<file path="config.mk">
export PLATFORM = ihp-sg13g2
export DESIGN_NAME = mux_sel_sequencer
export DESIGN_NICKNAME = d
export VERILOG_FILES = /design/src/rtl/mux_sel_seq_pkg.sv /design/src/rtl/mux_sel_sequencer_dwell_counter.sv /design/src/rtl/mux_sel_sequencer.sv
export SDC_FILE = /design/constraint.sdc
export NUM_CORES = 1
export LEC_CHECK = 0
export ABC_CLOCK_PERIOD_IN_PS = 3200
export BUFFER_PORTS_ARGS = -buffer_cell sg13g2_buf_2
export CAP_MARGIN = 0
export CORE_AREA = 18 18 81 84
export DETAILED_ROUTE_END_ITERATION = 6
export DIE_AREA = 0 0 99 102
export PLACE_DENSITY = 0.74
export SLEW_MARGIN = 5
export SYNTH_ARGS = -nofsm -noshare
export SYNTH_HDL_FRONTEND = slang
export SYNTH_HIERARCHICAL = 1
export SYNTH_SLANG_ARGS = --single-unit
</file>
<file path="constraint.sdc">
create_clock -name clk -period 3.2 [get_ports clk]
set_clock_uncertainty 0.2 [all_clocks]
set_input_delay 0.48 -clock clk [delete_from_list [all_inputs] [get_ports clk]]
set_output_delay 0.48 -clock clk [all_outputs]
set_load 0.05 [all_outputs]
</file>
<file path="src/rtl/mux_sel_seq_pkg.sv">
// rtl/mux_sel_seq_pkg.sv - shared types and defaults for the mux select sequencer
package mux_sel_seq_pkg;

    localparam int DWELL_W_DEFAULT = 8;

    typedef enum logic [1:0] {
        IDLE = 2'd0,
        CH0  = 2'd1,
        CH1  = 2'd2
    } state_e;

endpackage

</file>
<file path="src/rtl/mux_sel_sequencer_dwell_counter.sv">
// rtl/mux_sel_sequencer_dwell_counter.sv - dwell down-counter with 0->1 dwell mapping
module dwell_counter
    import mux_sel_seq_pkg::*;
#(
    parameter int W = DWELL_W_DEFAULT
) (
    input  logic         clk,
    input  logic         rst,
    input  logic         clr,
    input  logic         load,
    input  logic [W-1:0] load_val,
    input  logic         dec,
    output logic         last
);

    localparam logic [W-1:0] ONE = W'(1);

    logic [W-1:0] cnt_q;

    // A zero dwell behaves as a one-cycle dwell, so it loads the same terminal count.
    always_ff @(posedge clk) begin
        if (rst || clr) begin
            cnt_q <= '0;
        end else if (load) begin
            cnt_q <= (load_val == '0) ? '0 : load_val - ONE;
        end else if (dec && (cnt_q != '0)) begin
            cnt_q <= cnt_q - ONE;
        end
    end

    assign last = (cnt_q == '0);

endmodule

</file>
<file path="src/rtl/mux_sel_sequencer.sv">
// rtl/mux_sel_sequencer.sv - time-division select sequencer with one-deep sample holding register
// Optional drop-and-flag overrun behaviour: MUX_SEL_SEQ_OVERRUN_EN
module mux_sel_sequencer
    import mux_sel_seq_pkg::*;
#(
    parameter int DWELL_W = DWELL_W_DEFAULT
) (
    input  logic               clk,
    input  logic               rst,
    input  logic               en,
    input  logic [DWELL_W-1:0] dwell0,
    input  logic [DWELL_W-1:0] dwell1,
    output logic               sel,
    input  logic               y_in,
    output logic               sample_valid,
    output logic               sample_data,
    output logic               sample_ch,
    input  logic               sample_ready,
    input  logic               ovr_clr,
    output logic               overrun
);

`ifdef MUX_SEL_SEQ_OVERRUN_EN
    localparam bit DROP_ON_FULL = 1'b1;
`else
    localparam bit DROP_ON_FULL = 1'b0;
`endif

    state_e             state_q, state_d;
    logic               sel_q, sel_d;
    logic               valid_q, data_q, ch_q;
    logic               cnt_clr, cnt_load, cnt_dec, cnt_last;
    logic [DWELL_W-1:0] cnt_val;
    logic               cap, hold_full, store;

    dwell_counter #(.W(DWELL_W)) u_cnt (
        .clk      (clk),
        .rst      (rst),
        .clr      (cnt_clr),
        .load     (cnt_load),
        .load_val (cnt_val),
        .dec      (cnt_dec),
        .last     (cnt_last)
    );

    assign cap       = (state_q != IDLE) && en && cnt_last;
    assign hold_full = valid_q && !sample_ready;
    assign store     = cap && !(hold_full && DROP_ON_FULL);

    always_comb begin
        state_d  = state_q;
        cnt_clr  = 1'b0;
        cnt_load = 1'b0;
        cnt_dec  = 1'b0;
        cnt_val  = dwell0;
        case (state_q)
            IDLE: if (en) begin
                state_d  = CH0;
                cnt_load = 1'b1;
            end
            CH0, CH1: begin
                if (!en) begin
                    state_d = IDLE;
                    cnt_clr = 1'b1;
                end else if (cnt_last) begin
                    state_d  = (state_q == CH0) ? CH1 : CH0;
                    cnt_load = 1'b1;
                    cnt_val  = (state_q == CH0) ? dwell1 : dwell0;
                end else begin
                    cnt_dec = 1'b1;
                end
            end
            default: begin
                state_d = IDLE;
                cnt_clr = 1'b1;
            end
        endcase
        sel_d = (state_d == CH1);
    end

    always_ff @(posedge clk) begin
        if (rst) begin
            state_q <= IDLE;
            sel_q   <= 1'b0;
            valid_q <= 1'b0;
            data_q  <= 1'b0;
            ch_q    <= 1'b0;
        end else begin
            state_q <= state_d;
            sel_q   <= sel_d;
            if (store) begin
                data_q  <= y_in;
                ch_q    <= (state_q == CH1);
                valid_q <= 1'b1;
            end else if (valid_q && sample_ready) begin
                valid_q <= 1'b0;
            end
        end
    end

`ifdef MUX_SEL_SEQ_OVERRUN_EN
    logic overrun_q;

    // A drop on the same edge as a clear keeps the flag set.
    always_ff @(posedge clk) begin
        if (rst) begin
            overrun_q <= 1'b0;
        end else if (cap && hold_full) begin
            overrun_q <= 1'b1;
        end else if (ovr_clr) begin
            overrun_q <= 1'b0;
        end
    end

    assign overrun = overrun_q;
`else
    logic unused_ovr_clr;
    assign unused_ovr_clr = ovr_clr;
    assign overrun        = 1'b0;
`endif

    assign sel          = sel_q;
    assign sample_valid = valid_q;
    assign sample_data  = data_q;
    assign sample_ch    = ch_q;

endmodule

</file>
* Yosys cells after proc, flatten, opt, wreduce, memory -nomap -nowiden
Cells that the tools add are included.
** Cells by class
- Add/subtract/negate cells :: 2
- Multipliers :: 0
- Divide/modulo/power cells :: 0
- Order comparisons :: 0
- Eq/ne operators :: 3
- Shift-type cells :: 0
- Multiplexer cells :: 23
- Bitwise operators :: 0
- Reduce and logical (&&, ||, !) cells :: 13
** Operators by type and width (number)
- $mux W8 :: 7
- $logic_not A8 Y1 :: 2
- $sub A8 B1 Y8 const B :: 2
- $mux W1 :: 9
- $mux W2 :: 4
- $reduce_bool A8 Y1 :: 1
- $reduce_bool A2 Y1 :: 3
- $eq A2 B2 Y1 const B :: 2
- $logic_and A1 B1 Y1 :: 4
- $pmux W1 S2 :: 2
- $pmux W2 S2 :: 1
- $eq A2 B1 Y1 const B :: 1
- $logic_not A2 Y1 :: 1
- $reduce_or A2 Y1 :: 1
- $logic_or A1 B1 Y1 :: 1
** Word-level totals
- Register bits :: 14
- Latch bits :: 0
- Memory bits (writable) :: 0
- ROM bits :: 0
- Input port bits :: 22
- Output and inout port bits :: 5
- Logic and storage cells :: 47
- Memories :: 0

* Depth between registers and ports, before layout
- Depth in word-level cells :: 8
- Mapped depth :: 10
- Depth with buffers taken out :: 10

* Hierarchy
The synthesis kept the hierarchy.
** By module, submodules not included
- dwell_counter :: instances 1, cells an instance 80, area an instance 1104.9 µm², seq. area each 391.9 µm²
- mux_sel_sequencer :: instances 1, cells an instance 44, area an instance 687.7 µm², seq. area each 244.9 µm²

* Worst setup path before layout
No wires, ideal clock.
- Path kind :: reg2reg
- Start point :: register u_cnt.cnt_q[6]
- End point :: register u_cnt.cnt_q[1]
- Setup time :: 0.134 ns
- Data arrival time :: 1.788 ns
- Data required time :: 2.866 ns
- Setup slack :: 1.079 ns
- Cell stages (with the launch flop) :: 11
- Path buffers :: 0
- Period minus slack after synthesis :: 2.121 ns
- Cell sequence :: dfrbpq_1 > nor4_1 > and2_1 > nand2_1 > nor2_2 > mux2_1 > nor4_2 > nand3_1 > nand3_1 > a21o_1 > a221oi_1
** Between the ends
- Longest elaborated chain between the ends :: 7
- Elaborated cells between the ends (all ways) :: 17
- Classes of those cells :: 1 x add/sub; 11 x mux; 5 x reduce/logical
** RTL lines
- start: declaration :: RTL line mux_sel_sequencer_dwell_counter.sv:18 : logic [W-1:0] cnt_q;
- start signal: assignment :: RTL line mux_sel_sequencer_dwell_counter.sv:25 : cnt_q <= (load_val == '0) ? '0 : load_val - ONE;
- start signal: assignment :: RTL line mux_sel_sequencer_dwell_counter.sv:27 : cnt_q <= cnt_q - ONE;
- $logic_not A8 Y1 (*) :: RTL line mux_sel_sequencer_dwell_counter.sv:31 : assign last = (cnt_q == '0);
- named net cnt_last :: RTL line mux_sel_sequencer.sv:32 : logic cnt_clr, cnt_load, cnt_dec, cnt_last;
- $mux W8 (*) :: RTL line mux_sel_sequencer.sv:65 : end else if (cnt_last) begin
- $mux W8 (*) :: RTL line mux_sel_sequencer.sv:62 : if (!en) begin
- $mux W8 (*) :: RTL line mux_sel_sequencer.sv:56 : case (state_q)
- named net cnt_val[0] :: RTL line mux_sel_sequencer.sv:33 : logic [DWELL_W-1:0] cnt_val;
- $sub A8 B1 Y8 or $logic_not A8 Y1 (tied branches) :: RTL line mux_sel_sequencer_dwell_counter.sv:25
- $mux W8 (*) :: RTL line mux_sel_sequencer_dwell_counter.sv:25
- $mux W8 (*) :: RTL line mux_sel_sequencer_dwell_counter.sv:24 : end else if (load) begin
Mark *: on every way through the listed nets, which the timed path passes. The rest lies on a longest branch.
A chain may end at the register's enable or synchronous reset.

* Final worst setup path
Ends and elaborated chain as after synthesis.

==> impl_results.md <==
* Worst Path Required at 3.06 ns
* Mapped Area at 0.00179 sq mm
* CTS H-tree depth at 1
* Synth unique cells at 28
* Reg2reg setup slack at 0.71 ns
* Clock sink count at 13
* Max-fanout violation count at 0
* Top cells by area, synth: dfrbpq_1 36%, mux2_1 11%, nor3_1 5.1%, a21oi_1 4.0%, and2_1 4.0%
* # port buffers at 24
* # DRC at 0
* Post-Route Utilization at 0.528
* Initial antenna violation count at 0
* Post-layout min period at 2.49 ns
* Number of well taps at 0
* Core area at 0.00401 sq mm
* Routed Metal4 length at 70 um
* ANT cells at 0
* Post-synth top cells: 13 x dfrbpq_1, 11 x mux2_1, 10 x nor3_1
* First-pass detailed-route iteration total at 4
* Number of core rows at 17
* Via Count at 921
* Vias in the first global route at 902
* Routed Antenna Nets at 0
* # hold bufs at CTS at 0
* Iteration-0 DRC Markers at 61
* Die Y at 102 um
* GPL Wtd Cong at 0.533
* Run status: complete, no violations
* Final Max Tran Viols at 0
* # setup viols final at 0
* RSZ-0062 raised after global routing: no
* Metal2 WL at 1620 um
* Layout cell share with drive strength beyond 1 at 0.191
* Post-synth top area share at 0.355
* Hold violation count in the final report at 0
* First-pass GRT wire length at 5000 um
* Clk buf depth at 2
* Post-synth top area cell: dfrbpq_1
* Pleak at 0.127 uW
* Main synth FF type: dfrbpq_1
* Post-CTS sizing at 0
* Most numerous cell in the Yosys netlist: dfrbpq_1
* Final wirelength at 3120 um
* Min Hold Slack at 0.100 ns
* Gr ovfl total at 0
* Area of the die at 0.0101 sq mm
* Arrival time worst endpoint at 2.35 ns
* Worst-path clk slew at 0.08 ns
* Skew-Pair Late Insertion Delay at 0.18 ns
* IO Count at 27
* Post-CTS Setup Bufs at 0
* Fin crit share at 0.777
* DR vias/cell at 5.69
* Nets at 185
* Max-cap violations at 0
* Metal3 wire length at 1440 um
* Setup TNS at 0 ns
* WL/cell at 19.3 um
* Die W at 99 um
* Critical path class: reg2reg
* Worst setup EP type: flop
* CTS tree: done
* HPWL after detailed placement at 2500 um
* Register area share after synthesis at 0.355
* Startpoint class of the critical path: flop
* Fill count at 236
* Pin count of the biggest net entering global routing at 9
* PwrDens at 179 mW/mm^2
* Slew margin rel. at 0.849
* Synthesized instance count at 124
* Num CTS Buffers at 3
* Initial Utilization at 0.447
* Area growth from synthesis to layout at 18.0%
* Fmax achieved at 402 MHz
* HP Class: reg2reg
* Worst-Margin Slew at 0.378 ns
* Max Used Layer: Metal4
* Syn Area/Cell at 14.5 sq um
* Yosys Warn Count at 4
* Yosys reg bits at 13
* Peak VDD IR at 0.657 mV
* Total power at 378 uW
* CTS root buf: buf_2
* GRT Util Overall at 0.0442
* Peak fanout along the critical path at 8
-- kinds of logic (layout without fill, tap and decap cells) --
group                     count (synthesis)  after routing  share of synthesized area
AOI/OAI and AO/OA                        24             24                      0.140
xor gates and xnor gates                  5              5                     0.0405
buffers and inverters                     8             35                     0.0273
DFF                                      13             13                      0.355
muxes                                    12             12                      0.122
other                                     3             14                     0.0121
and+or+nand+nor                          59             59                      0.303
-- flip-flops by register name, summed over array words and instances, names as in the netlist --
| signal | count |
|---|---|
| sample_ch | 1 |
| sample_data | 1 |
| sample_valid | 1 |
| state_q | 2 |
| u_cnt/cnt_q | 8 |
-- path summary, 6_finish.rpt --
path,endpoint,depth (start not counted),start
worst max register to register,u_cnt/cnt_q[1],10,u_cnt/cnt_q[6]
worst max-delay path,u_cnt/cnt_q[1],10,u_cnt/cnt_q[6]
worst min-delay path,sample_ch,2,sample_ch
worst min register to register,sample_ch,2,sample_ch
-- placed cells by master (no fill, tap or decap) --
master	synthesis	routed
a221oi_1	3	3
buf_2	0	27
mux2_1	11	11
nor4_1	2	2
nor4_2	1	1
tiehi	2	13
and2_1	8	8
nor3_1	10	10
or2_1	3	3
inv_1	5	6
nand3_1	4	4
a21o_1	4	4
a21oi_1	8	8
dfrbpq_1	13	13
nand2b_1	7	7
xor2_1	1	1
nor2_2	1	1
nand2b_2	1	1
xnor2_1	4	4
buf_1	3	2
nand2_1	4	4
nor2_1	8	8
nor2b_1	8	8
tielo	1	1
mux2_2	1	1
a22oi_1	1	1
nand3b_1	1	1
o21ai_1	8	8
nand4_1	1	1
-- worst max-delay path, stage by stage, from the launching register on --
cell and delay (ns):
dfrbpq_1 0.23, nor4_1 0.34, and2_1 0.24, nand2_1 0.11, nor2_2 0.21, mux2_1 0.27
nor4_2 0.27, nand3_1 0.22, nand3_1 0.11, a21o_1 0.12, a221oi_1 0.06
-- through the flow --
step | area [sq um] | std cells | setup WS [ns]
floorplan | 1870 | 135 | 1.08
global placement | 2080 | 158 | 0.824
detailed placement | 2080 | 158 | 0.755
CTS | 2120 | 162 | 0.740
global route | 2120 | 162 | 0.533
finish | 2120 | 162 | 0.713
-- metal layers --
metal	global-route usage	vias to the layer above
Metal5	0	-
Metal4	0	0
Metal3	0.0691	16
Metal1	-	501
Metal2	0.112	404
-- report_power, final --
group	switching (uW)	internal (uW)
Combinational	43.6	38.7
Clock	34.3	19.8
Sequential	7.88	233
Total	85.8	292
-- final cells by class --
| class | instances | area (sq um) | area share |
|---|---|---|---|
| tie | 14 | 102 | 0.0480 |
| clock buffer | 3 | 27.2 | 0.0129 |
| sequential | 13 | 637 | 0.301 |
| multi-input combinational | 100 | 1090 | 0.513 |
| timing repair buffer | 26 | 232 | 0.110 |
| inverter | 5 | 27.2 | 0.0129 |
| clock inverter | 1 | 5.44 | 0.00257 |
Note: power is estimated with default switching activity, not from simulation.
